### src/rtl/time_syn_pkg.sv
// Shared definitions for the time-sync link: preamble codes, frame length,
// frame-type and receiver state encodings.
package time_syn_pkg;

    localparam int          FRAME_LEN  = 8;
    localparam logic [7:0]  TS_PRE     = 8'h66;
    localparam logic [7:0]  STD_PRE    = 8'h88;
    localparam logic [7:0]  RETURN_PRE = 8'h55;

    typedef enum logic [1:0] {
        FT_TS     = 2'd0,
        FT_STD    = 2'd1,
        FT_RETURN = 2'd2,
        FT_NONE   = 2'd3
    } frame_type_t;

    typedef enum logic [1:0] {
        ST_IDLE = 2'd0,
        ST_HEAD = 2'd1,
        ST_BODY = 2'd2,
        ST_DROP = 2'd3
    } rx_state_t;

    function automatic frame_type_t classify_pre(
        input logic [7:0] code,
        input logic [7:0] ts_pre,
        input logic [7:0] std_pre,
        input logic [7:0] ret_pre
    );
        frame_type_t t;
        t = FT_NONE;
        if (code == ts_pre)       t = FT_TS;
        else if (code == std_pre) t = FT_STD;
        else if (code == ret_pre) t = FT_RETURN;
        return t;
    endfunction

endpackage

### src/rtl/time_syn_rx.sv
// Time-sync link receiver: parses fixed-length AXIS frames, classifies them by
// preamble and presents the carried time word plus local arrival time.
module time_syn_rx
    import time_syn_pkg::*;
#(
    parameter int          P_FRAME_LEN  = FRAME_LEN,
    parameter logic [7:0]  P_TS_PRE     = TS_PRE,
    parameter logic [7:0]  P_STD_PRE    = STD_PRE,
    parameter logic [7:0]  P_RETURN_PRE = RETURN_PRE
) (
    input  logic        i_clk,
    input  logic        i_rst_n,
    input  logic [63:0] i_local_time,
    input  logic        i_rx_axis_tvalid,
    input  logic [63:0] i_rx_axis_tdata,
    input  logic        i_rx_axis_tlast,
    input  logic [7:0]  i_rx_axis_tkeep,
    input  logic        i_rx_axis_tuser,
    output logic        o_rx_axis_tready,
    output logic        o_recv_ts_valid,
    output logic        o_recv_std_valid,
    output logic        o_recv_return_valid,
    output logic [63:0] o_recv_time,
    output logic [63:0] o_recv_arrive_time,
    output logic        o_frame_err,
    output logic [15:0] o_err_cnt
);

    localparam logic [7:0] LAST_BEAT = 8'(P_FRAME_LEN - 1);

    rx_state_t   r_state, w_state_nxt;
    frame_type_t r_type, w_type;
    logic        r_ready;
    logic [7:0]  r_beat_cnt;
    logic        r_bad;
    logic [63:0] r_time, r_arrive;

    logic        w_rx_en, w_beat_bad;
    logic        w_start, w_time_ld, w_commit, w_err;

    logic        r_ts_vld_p1, r_std_vld_p1, r_ret_vld_p1, r_err_p1;
    logic [63:0] r_recv_time_p1, r_arrive_time_p1;
    logic [15:0] r_err_cnt;

    assign w_rx_en    = i_rx_axis_tvalid & r_ready;
    assign w_beat_bad = i_rx_axis_tuser | (i_rx_axis_tkeep != 8'hff);
    assign w_type     = classify_pre(i_rx_axis_tdata[7:0], P_TS_PRE, P_STD_PRE, P_RETURN_PRE);

    always_ff @(posedge i_clk or negedge i_rst_n) begin
        if (!i_rst_n) begin
            r_state <= ST_IDLE;
            r_ready <= 1'b0;
        end else begin
            r_state <= w_state_nxt;
            r_ready <= 1'b1;
        end
    end

    always_comb begin
        w_state_nxt = r_state;
        w_start     = 1'b0;
        w_time_ld   = 1'b0;
        w_commit    = 1'b0;
        w_err       = 1'b0;
        case (r_state)
            ST_IDLE: w_state_nxt = ST_HEAD;
            ST_HEAD: begin
                if (w_rx_en) begin
                    if (i_rx_axis_tlast) begin
                        w_err = 1'b1;
                    end else if (w_type != FT_NONE) begin
                        w_start     = 1'b1;
                        w_state_nxt = ST_BODY;
                    end else begin
                        w_err       = 1'b1;
                        w_state_nxt = ST_DROP;
                    end
                end
            end
            ST_BODY: begin
                if (w_rx_en) begin
                    w_time_ld = (r_beat_cnt == 8'd1);
                    if (i_rx_axis_tlast) begin
                        w_state_nxt = ST_HEAD;
                        // Only a correctly terminated, clean frame is committed
                        if (r_beat_cnt == LAST_BEAT && !(r_bad | w_beat_bad))
                            w_commit = 1'b1;
                        else
                            w_err = 1'b1;
                    end else if (r_beat_cnt == LAST_BEAT) begin
                        w_err       = 1'b1;
                        w_state_nxt = ST_DROP;
                    end
                end
            end
            ST_DROP: begin
                if (w_rx_en && i_rx_axis_tlast)
                    w_state_nxt = ST_HEAD;
            end
            default: w_state_nxt = ST_IDLE;
        endcase
    end

    always_ff @(posedge i_clk or negedge i_rst_n) begin
        if (!i_rst_n) begin
            r_beat_cnt <= 8'd0;
            r_bad      <= 1'b0;
        end else begin
            if (r_state == ST_IDLE)
                r_beat_cnt <= 8'd0;
            else if (w_rx_en)
                r_beat_cnt <= i_rx_axis_tlast ? 8'd0 : r_beat_cnt + 8'd1;

            if (w_start)
                r_bad <= w_beat_bad;
            else if (r_state == ST_BODY && w_rx_en)
                r_bad <= r_bad | w_beat_bad;
        end
    end

    always_ff @(posedge i_clk) begin
        if (w_start) begin
            r_type   <= w_type;
            r_arrive <= i_local_time;
        end
        if (w_time_ld)
            r_time <= i_rx_axis_tdata;
    end

    // Result stage: registered one cycle after the final-beat handshake
    always_ff @(posedge i_clk or negedge i_rst_n) begin
        if (!i_rst_n) begin
            r_ts_vld_p1      <= 1'b0;
            r_std_vld_p1     <= 1'b0;
            r_ret_vld_p1     <= 1'b0;
            r_recv_time_p1   <= 64'd0;
            r_arrive_time_p1 <= 64'd0;
            r_err_p1         <= 1'b0;
            r_err_cnt        <= 16'd0;
        end else begin
            r_ts_vld_p1  <= w_commit && (r_type == FT_TS);
            r_std_vld_p1 <= w_commit && (r_type == FT_STD);
            r_ret_vld_p1 <= w_commit && (r_type == FT_RETURN);
            if (w_commit) begin
                r_recv_time_p1   <= r_time;
                r_arrive_time_p1 <= r_arrive;
            end
            r_err_p1 <= w_err;
            if (w_err && r_err_cnt != 16'hffff)
                r_err_cnt <= r_err_cnt + 16'd1;
        end
    end

    assign o_rx_axis_tready    = r_ready;
    assign o_recv_ts_valid     = r_ts_vld_p1;
    assign o_recv_std_valid    = r_std_vld_p1;
    assign o_recv_return_valid = r_ret_vld_p1;
    assign o_recv_time         = r_recv_time_p1;
    assign o_recv_arrive_time  = r_arrive_time_p1;
    assign o_frame_err         = r_err_p1;
    assign o_err_cnt           = r_err_cnt;

endmodule
### config.mk
export PLATFORM = asap7
export DESIGN_NAME = time_syn_rx
export DESIGN_NICKNAME = d
export VERILOG_FILES = /design/src/rtl/time_syn_pkg.sv /design/src/rtl/time_syn_rx.sv
export SDC_FILE = /design/constraint.sdc
export NUM_CORES = 1
export LEC_CHECK = 0
export BUFFER_PORTS_ARGS = -buffer_cell BUFx2_ASAP7_75t_R
export CAP_MARGIN = 20
export CELL_PAD_IN_SITES_DETAIL_PLACEMENT = 1
export CELL_PAD_IN_SITES_GLOBAL_PLACEMENT = 2
export CORE_ASPECT_RATIO = 0.8
export CORE_MARGIN = 1
export CORE_UTILIZATION = 30
export CORNER = BC
export DETAILED_ROUTE_END_ITERATION = 6
export PLACE_DENSITY_LB_ADDON = 0.1
export SYNTH_ARGS = -nofsm -noshare
export SYNTH_HDL_FRONTEND = slang
export SYNTH_SLANG_ARGS = --single-unit
### constraint.sdc
# times in ps, capacitances in fF
create_clock -name i_clk -period 357 [get_ports i_clk]
set_clock_uncertainty 15 [all_clocks]
set_input_delay 71.4 -clock i_clk [delete_from_list [all_inputs] [get_ports i_clk]]
set_output_delay 71.4 -clock i_clk [all_outputs]
set_load 1 [all_outputs]
==> flow_summary.json, run 1 <==
{
  "mostFrequentLayoutCells": "410 x BUFx2, 161 x INVx1, 161 x TIEHIx1",
  "r2r-start": "r_state[1]",
  "via_per_inst": 6.04,
  "grt_use_total": 0.0713,
  "antenna_cells": 0,
  "cp-start-kind": "register",
  "cts_root_buf": "BUFx8",
  "synth_comb_area_leader": "simple AND/OR/NAND/NOR gates",
  "drc": 0,
  "cp_max_fo": 44,
  "grt_setup_unrepaired": "no",
  "crit_arrival_ps": 340,
  "drt-total-wl_mm": 4.06,
  "cts_buffers": 17,
  "m4_wirelength_um": 256,
  "power_density_nw_per_um2": 9750,
  "layout.nets": 1867,
  "fp.dieH_um": 23.4,
  "worstSetupEndpointType": "register",
  "cap_violations": 0,
  "synth_area_um2": 172,
  "cts.sinks": 290,
  "top_layer": "M5",
  "final_common_cell": "BUFx2",
  "clk_latency_ps": 67,
  "wl_m2_mm": 1.71,
  "crit_required_ps": 392,
  "fin_crit_ps": 305,
  "ys.warnings.count": 1,
  "worstSetupPathType": "reg -> reg",
  "route.m3.wl_mm": 1.88,
  "cts_setup_buffers": 0,
  "fin_setup_tns_ps": 0,
  "design.core.area_um2": 570,
  "synthXorXnorAreaFrac": 0.00982,
  "io_pins": 290,
  "dpl_cell_area_um2": 205,
  "post_cts_resize_count": 0,
  "synth.top_cell.area_share": 0.352,
  "avgSynthCellArea_um2": 0.148,
  "yosys.area.top_type": "DFFASRHQNx1",
  "hp-class": "in -> async",
  "final_area_um2": 221,
  "finalPower_mw": 2.15,
  "clk_pin_slew_ps": 13,
  "slew_viol_final": 0,
  "grt_pass1_vias": 11200,
  "run_status": "finished clean",
  "syn_inst": 1168,
  "finalCritPeriodShare": 0.854,
  "vias": 11700,
  "die_x_um": 28.8,
  "wl_per_cell_um": 2.10,
  "clk_path_buf_depth": 3,
  "grt_pass1_wl_mm": 6.16,
  "yosysSeqAreaShare": 0.572,
  "grt_overflow": 0,
  "dieArea_um2": 675,
  "grt_max_degree": 49,
  "synth_cell_types": 31,
  "p_leak_nw": 125,
  "setup_violations": 0,
  "synthAdderAreaFrac": 0,
  "row_count": 79,
  "startpoint": "r_state[1]",
  "drt-initial-drc-count": 158,
  "cts_tree": "done",
  "area_delta_synth_final_pct": 28.1,
  "start_util": 0.302,
  "finalWeightedCongestion": 0.530,
  "hold_viol": 0,
  "yosys_register_bits": 290,
  "dp_hpwl_mm": 3.02,
  "final_antenna_net_count": 0,
  "synth-simple-area-share": 0.182,
  "place.port_buffers": 289,
  "drive_gt1_frac": 0.367,
  "synth_area_leaders": "DFFASRHQNx1 35%, DFFHQNx1 22%, OA21x2 8.2%, NAND2x1 7.2%, NOR2x1 7.1%",
  "first_pass_iters": 3,
  "synth_compound_area_frac": 0.165,
  "max_slew_margin": 0.488,
  "timing.fmax_mhz": 3280,
  "h-tree-depth": 1,
  "worstMarginPinSlew_ps": 164,
  "vdd_drop_max_mv": 5.05
}
worst max-delay path, cell delays in order, from the launching register on:
cell	delay (ps)
DFFASRHQNx1	57
INVx1	28
AND4x1	32
AND4x1	36
AND2x6	40
BUFx6f	31
OA21x2	22
per-stage QoR:
step	hold WS, ps	setup WS [ps]	util	cells
after floorplan	21.2	80.0	-	1328
after global placement	23.4	47.0	0.360	1786
after detailed placement	23.7	42.2	0.360	1786
after CTS	0.0512	56.5	0.385	1916
after global routing	1.86	41.2	0.387	1935
final	1.18	52.1	0.387	1935
state kept, by name (all words and copies together) (netlist names):
register / flops
o_err_cnt: 16
o_frame_err: 1
o_recv_arrive_time: 64
o_recv_return_valid: 1
o_recv_std_valid: 1
o_recv_time: 64
o_recv_ts_valid: 1
o_rx_axis_tready: 1
r_arrive: 64
r_bad: 1
r_beat_cnt: 8
r_state: 2
r_time: 64
r_type: 2
Yosys cell counts, drive strengths merged:
| cell | count |
|---|---|
| OR5 | 4 |
| NAND2 | 142 |
| AND3 | 6 |
| INV | 161 |
| AOI21 | 3 |
| DFFHQN | 130 |
| OA31 | 1 |
| OAI22 | 1 |
| TIEHI | 1 |
| BUF | 63 |
| NOR2 | 139 |
| OA21 | 139 |
| OR4 | 10 |
| OR3 | 13 |
| AO21 | 136 |
| AND4 | 8 |
| AO221 | 1 |
| NAND3 | 1 |
| AND5 | 5 |
| OA22 | 1 |
| XNOR2 | 10 |
| DFFASRHQN | 160 |
| OAI21 | 9 |
| AND2 | 10 |
| NOR3 | 3 |
| AOI22 | 2 |
| OR2 | 9 |
where the power goes:
| part | internal, mW | leakage, nW | total [mW] | switching (mW) |
|---|---|---|---|---|
| registers | 0.986 | 32.6 | 1.02 | 0.0362 |
| clock network | 0.477 | 6.31 | 0.929 | 0.452 |
| logic | 0.107 | 86.6 | 0.201 | 0.0943 |
| total | 1.57 | 125 | 2.15 | 0.583 |
cell families after synthesis:
| logic type | Yosys count |
|---|---|
| buffers and inverters | 224 |
| AO/OA/AOI/OAI | 293 |
| AND/OR/NAND/NOR | 350 |
| other | 1 |
| flip-flops | 290 |
| XOR/XNOR | 10 |
layout make-up:
cell class,instances,area [µm²]
clock buffer,24,5.99
tie,161,7.04
tap,198,5.77
fill,3447,349
multi-input combinational,653,61.9
sequential,290,98.6
inverter,161,7.04
timing repair buffer,442,33.8
clock inverter,6,0.583
worst paths after layout:
kind | slack [ps] | cells after the start | to
setup / recovery | 52 | 6 | o_recv_arrive_time[15]
min in group i_clk | 5 | 2 | r_time[50]
hold reg to reg | 24 | 1 | o_recv_ts_valid
max in group asynchronous | 234 | 2 | o_rx_axis_tready
hold / removal | 1 | 1 | o_recv_time[28]
setup reg to reg | 52 | 6 | o_recv_arrive_time[15]
per-layer routing:
layer  global-route usage  up-vias
M3                  0.140      446
M7                      0        -
M6                      0        0
M4                 0.0206      220
M2                  0.167     6407
M1                      -     4620
M5                 0.0219        0
repair_timing:
item                                   CTS  global route
setup endpoints to repair                0             0
endpoints found under the hold margin  100            19
hold buffers                           100            19
No activity file was read; power rests on OpenSTA's default activity.
==> run 2: changes to the inputs <==
--- a/config.mk
+++ b/config.mk
@@ -13,6 +13,7 @@
 export CORE_MARGIN = 1
 export CORE_UTILIZATION = 30
 export CORNER = BC
+export CTS_BUF_LIST = BUFx8_ASAP7_75t_R
 export DETAILED_ROUTE_END_ITERATION = 6
 export PLACE_DENSITY_LB_ADDON = 0.1
 export SYNTH_ARGS = -nofsm -noshare
==> flow_summary.json, run 2 (synthesis results as in run 1) <==
{
  "run_status": "finished clean",
  "post_cts_resize_count": 0,
  "cts_tree": "done",
  "p_leak_nw": 120,
  "vdd_drop_max_mv": 3.06,
  "finalWeightedCongestion": 0.530,
  "r2r-start": "r_state[1]",
  "first_pass_iters": 3,
  "antenna_cells": 0,
  "layout.nets": 1767,
  "clk_pin_slew_ps": 12,
  "vias": 11400,
  "reg2reg_to": "o_recv_arrive_time[14]",
  "final_area_um2": 213,
  "grt_setup_unrepaired": "no",
  "place.port_buffers": 289,
  "hold_buffers": 0,
  "cp_common_cell": "AND4x1",
  "grt_pass1_vias": 10900,
  "grt_max_degree": 49,
  "cp.buffers_inverters": 2,
  "seq_area_um2": 98.6,
  "crit_arrival_ps": 335,
  "n_fill_cell": 3386,
  "mostFrequentLayoutCells": "288 x BUFx2, 184 x INVx1, 161 x TIEHIx1",
  "max_slew_margin": 0.471,
  "power_density_nw_per_um2": 10100,
  "multi_input_area_um2": 61.9,
  "dieArea_um2": 675,
  "worstMarginPinSlew_ps": 169,
  "critPathTopFamily": "simple AND/OR/NAND/NOR gates",
  "grt_use_total": 0.0716,
  "wl_per_cell_um": 2.18,
  "dpl_cell_area_um2": 205,
  "grt_overflow": 0,
  "cts_setup_buffers": 0,
  "rrSetupSlack_ps": 54,
  "cts_root_buf": "BUFx8",
  "cp-start-kind": "register",
  "die_x_um": 28.8,
  "cap_violations": 0,
  "dp_hpwl_mm": 3.02,
  "drt-total-wl_mm": 4.04,
  "hold_viol": 0,
  "worstPathCellList": "INVx1 > AND4x1 > AND4x1 > AND2x6 > BUFx6f > OA21x2",
  "final_antenna_net_count": 0,
  "row_count": 79,
  "final_common_cell": "BUFx2",
  "worstSetupPathType": "reg -> reg",
  "fp.dieH_um": 23.4,
  "fin_crit_ps": 303,
  "rr_worst_depth": 6,
  "drive_gt1_frac": 0.320,
  "max_stage_delay_ps": 57,
  "setup_violations": 0,
  "io_pins": 290,
  "worstSetupEndpointType": "register",
  "crit_required_ps": 389,
  "clk_latency_ps": 62,
  "drc": 0,
  "finalCritPeriodShare": 0.848,
  "h-tree-depth": 2,
  "design.core.area_um2": 570,
  "grt_pass1_wl_mm": 6.10,
  "start_util": 0.302,
  "area_delta_synth_final_pct": 23.9,
  "via_per_inst": 6.16,
  "cp_max_fo": 44,
  "drt-initial-drc-count": 201,
  "hp-class": "in -> async",
  "slowest_stage": "DFFASRHQNx1",
  "fin_setup_tns_ps": 0,
  "clk_path_buf_depth": 3,
  "timing.fmax_mhz": 3300,
  "slew_viol_final": 0,
  "cts.sinks": 290,
  "cts_buffers": 36
}
-- run 2: cell count changes in the layout (fill, tap and decap cells not counted) --
cell / before / now
BUFx2: 410 / 288
BUFx8: 4 / 40
INVx1: 161 / 184
BUFx16f: 14 / 0
INVx3: 3 / 0
BUFx12: 2 / 0
BUFx4f: 1 / 0
INVx5: 1 / 0
INVx6: 1 / 0
INVx8: 1 / 0
-- run 2: area by class of cell --
cell class	count	share of cell area
timing repair buffer	323	0.118
sequential	290	0.462
clock inverter	23	0.00471
tie	161	0.0330
inverter	161	0.0330
tap	198	0.0271
multi-input combinational	653	0.290
clock buffer	40	0.0328
-- run 2: worst max path at each step --
| stage | startpoint | end | slack (ps) | cells past startpoint |
|---|---|---|---|---|
| final | r_state[1] | o_recv_arrive_time[14] | 54 | 6 |
| after global routing | r_state[1] | o_recv_arrive_time[16] | 40 | 6 |
| after CTS | r_state[1] | o_recv_arrive_time[11] | 58 | 6 |
| after detailed placement | i_rx_axis_tkeep[2] | o_recv_arrive_time[11] | 42 | 7 |
| after global placement | i_rx_axis_tkeep[2] | o_recv_time[34] | 47 | 7 |
| after floorplan | i_rx_axis_tkeep[2] | o_recv_time[10] | 80 | 8 |
-- run 2: metal layers --
metal	part of all wire	routed length, µm	up-vias	global-route usage
M1	-	-	4434	-
M2	0.42	1680	6233	0.164
M7	0	0	-	0
M4	0.068	275	250	0.0234
M5	0.060	241	0	0.0289
M6	0	0	0	0
M3	0.45	1840	468	0.137
-- run 2: per-stage QoR --
| step | utilization | hold slack (ps) | std cells | setup slack [ps] | power (mW) |
|---|---|---|---|---|---|
| 2_1_floorplan | - | 21.2 | 1328 | 80.0 | 1.14 |
| 3_3_place_gp | 0.360 | 23.4 | 1786 | 47.0 | 1.23 |
| 3_5_place_dp | 0.360 | 23.7 | 1786 | 42.2 | 1.23 |
| 4_1_cts | 0.374 | 1.66 | 1849 | 57.9 | 2.18 |
| 5_1_grt | 0.374 | 1.36 | 1849 | 40.5 | 2.24 |
| 6_report | 0.374 | 6.31 | 1849 | 54.2 | 2.16 |
-- run 2: report_power, final --
part / switching, mW / total, mW / internal, mW / leakage [nW]
Combinational: 0.0868 / 0.172 / 0.0853 / 81.4
Sequential: 0.0362 / 1.02 / 0.989 / 32.6
Clock: 0.440 / 0.958 / 0.519 / 6.46
Total: 0.563 / 2.16 / 1.59 / 120
==> run 3: changes to the inputs <==
==> constraint.sdc (replaced) <==
# times in ps, capacitances in fF
create_clock -name i_clk -period 260 [get_ports i_clk]
set_clock_uncertainty 15 [all_clocks]
set_input_delay 52 -clock i_clk [delete_from_list [all_inputs] [get_ports i_clk]]
set_output_delay 52 -clock i_clk [all_outputs]
set_load 1 [all_outputs]
==> flow_summary.json, run 3 (synthesis results as in run 1) <==
{
  "place_inst": 1812,
  "reg2reg_to": "o_err_cnt[5]",
  "fp.dieH_um": 23.4,
  "finalCritPeriodShare": 0.975,
  "via_per_inst": 5.86,
  "cp_max_fo": 6,
  "final_antenna_net_count": 0,
  "grt_overflow": 0,
  "die_x_um": 28.8,
  "cap_violations": 0,
  "layout.nets": 2049,
  "design.core.area_um2": 570,
  "clk_path_buf_depth": 3,
  "cts.sinks": 290,
  "first_pass_iters": 3,
  "swShare": 0.258,
  "crit_arrival_ps": 286,
  "run_status": "finished clean",
  "final_area_um2": 236,
  "drc": 0,
  "place.port_buffers": 289,
  "start_util": 0.302,
  "setup_violations": 0,
  "switching_power_mw": 0.812,
  "final_common_cell": "BUFx2",
  "grt_use_total": 0.0746,
  "drt-initial-drc-count": 222,
  "cts_tree": "done",
  "finalWeightedCongestion": 0.527,
  "clk_pin_slew_ps": 12,
  "worstMarginPinSlew_ps": 98.8,
  "mostFrequentLayoutCells": "540 x BUFx2, 177 x INVx1, 161 x TIEHIx1",
  "vdd_drop_max_mv": 5.96,
  "endpoint": "o_err_cnt[5]",
  "grt_max_degree": 32,
  "wl_m2_mm": 1.78,
  "internal_power_mw": 2.34,
  "p_comb_frac": 0.113,
  "grt_pass1_wl_mm": 6.49,
  "h-tree-depth": 2,
  "cts_buffers": 36,
  "antenna_cells": 0,
  "slew_viol_final": 0,
  "io_pins": 290,
  "r2r-start": "r_beat_cnt[0]",
  "pwr-share-clk": 0.444,
  "dpl_cell_area_um2": 208,
  "rrSetupSlack_ps": 7,
  "timing.fmax_mhz": 3950,
  "worstSetupPathType": "reg -> reg",
  "instances_no_fill": 2132,
  "worstSetupEndpointType": "register",
  "dieArea_um2": 675,
  "m4_wirelength_um": 268,
  "startpoint": "r_beat_cnt[0]",
  "vias": 12500,
  "grt_pass1_vias": 12400,
  "crit_required_ps": 293,
  "drt-total-wl_mm": 4.17,
  "area_delta_synth_final_pct": 36.8,
  "route.m3.wl_mm": 1.92,
  "clk_latency_ps": 63,
  "p_leak_nw": 137,
  "max_slew_margin": 0.691,
  "power_density_nw_per_um2": 13400,
  "row_count": 79,
  "rr_worst_depth": 7,
  "cp-start-kind": "register",
  "hold_viol": 0,
  "cts_root_buf": "BUFx8",
  "hp-class": "in -> async",
  "wl_per_cell_um": 1.96,
  "fin_crit_ps": 253,
  "drive_gt1_frac": 0.423,
  "power_frac_seq": 0.442,
  "dp_hpwl_mm": 3.05
}
[run 3: metrics by stage]
stage | hold WS (ps) | setup TNS [ps] | total power, mW | setup WS [ps] | utilization
after floorplan | 20.1 | 0 | 1.57 | 0.952 | -
after global placement | 22.9 | 0 | 1.70 | 1.91 | 0.365
after detailed placement | 23.3 | 0 | 1.70 | 0.0491 | 0.365
after CTS | 0.605 | 0 | 3.18 | 1.75 | 0.413
after global routing | 1.50 | -1.51 | 3.26 | -0.959 | 0.414
final | 4.86 | 0 | 3.15 | 6.55 | 0.414
[run 3: timing repair]
item                       CTS  global route
setup buffers                0             4
hold endpoints to repair   151             0
hold buffers               251             0
gates resized for setup      0             0
setup endpoints to repair    0             4
[run 3: layout make-up]
class | instances | area [µm²]
repair buffers | 605 | 46.8
tie cells | 161 | 7.04
inverters | 161 | 7.04
flip-flops and latches | 290 | 98.6
multi-input cells | 653 | 61.9
fillers | 3636 | 334
clock buffers | 44 | 7.70
well taps | 198 | 5.77
clock inverters | 20 | 0.962
[run 3: worst max-delay path: stages, from the launching register on]
cell and delay, ps:
DFFASRHQNx1 49, OR2x2 22, OR5x1 29, AO221x1 26, OR4x1 33, BUFx6f 17
OR3x1 23, XNOR2x2 22
[run 3: how the worst min path moves through the flow]
stage | startpoint | to | slack, ps | cells past startpoint
detailed placement | r_bad | r_bad | 23 | 1
floorplan | i_rst_n | o_err_cnt[0] | 20 | 0
finish | i_rst_n | o_recv_time[33] | 5 | 3
CTS | i_rx_axis_tdata[0] | r_time[0] | 0.6 | 3
global placement | r_type[1] | o_recv_ts_valid | 23 | 1
global route | i_rx_axis_tdata[0] | r_time[0] | 1 | 3
[run 3: power by group through the flow]
stage	Clock (mW)	Sequential (mW)	Combinational, mW
global route	1.49	1.39	0.378
finish	1.40	1.39	0.357
floorplan	0	1.44	0.135
global placement	0	1.43	0.271
detailed placement	0	1.43	0.271
CTS	1.43	1.39	0.355
[run 3: metal layers]
layer | share of wire | vias to the layer above | GRT usage
M6 | 0 | 0 | 0
M3 | 0.46 | 470 | 0.146
M5 | 0.050 | 0 | 0.0249
M1 | - | 4998 | -
M4 | 0.064 | 250 | 0.0237
M7 | 0 | - | 0
M2 | 0.43 | 6781 | 0.173
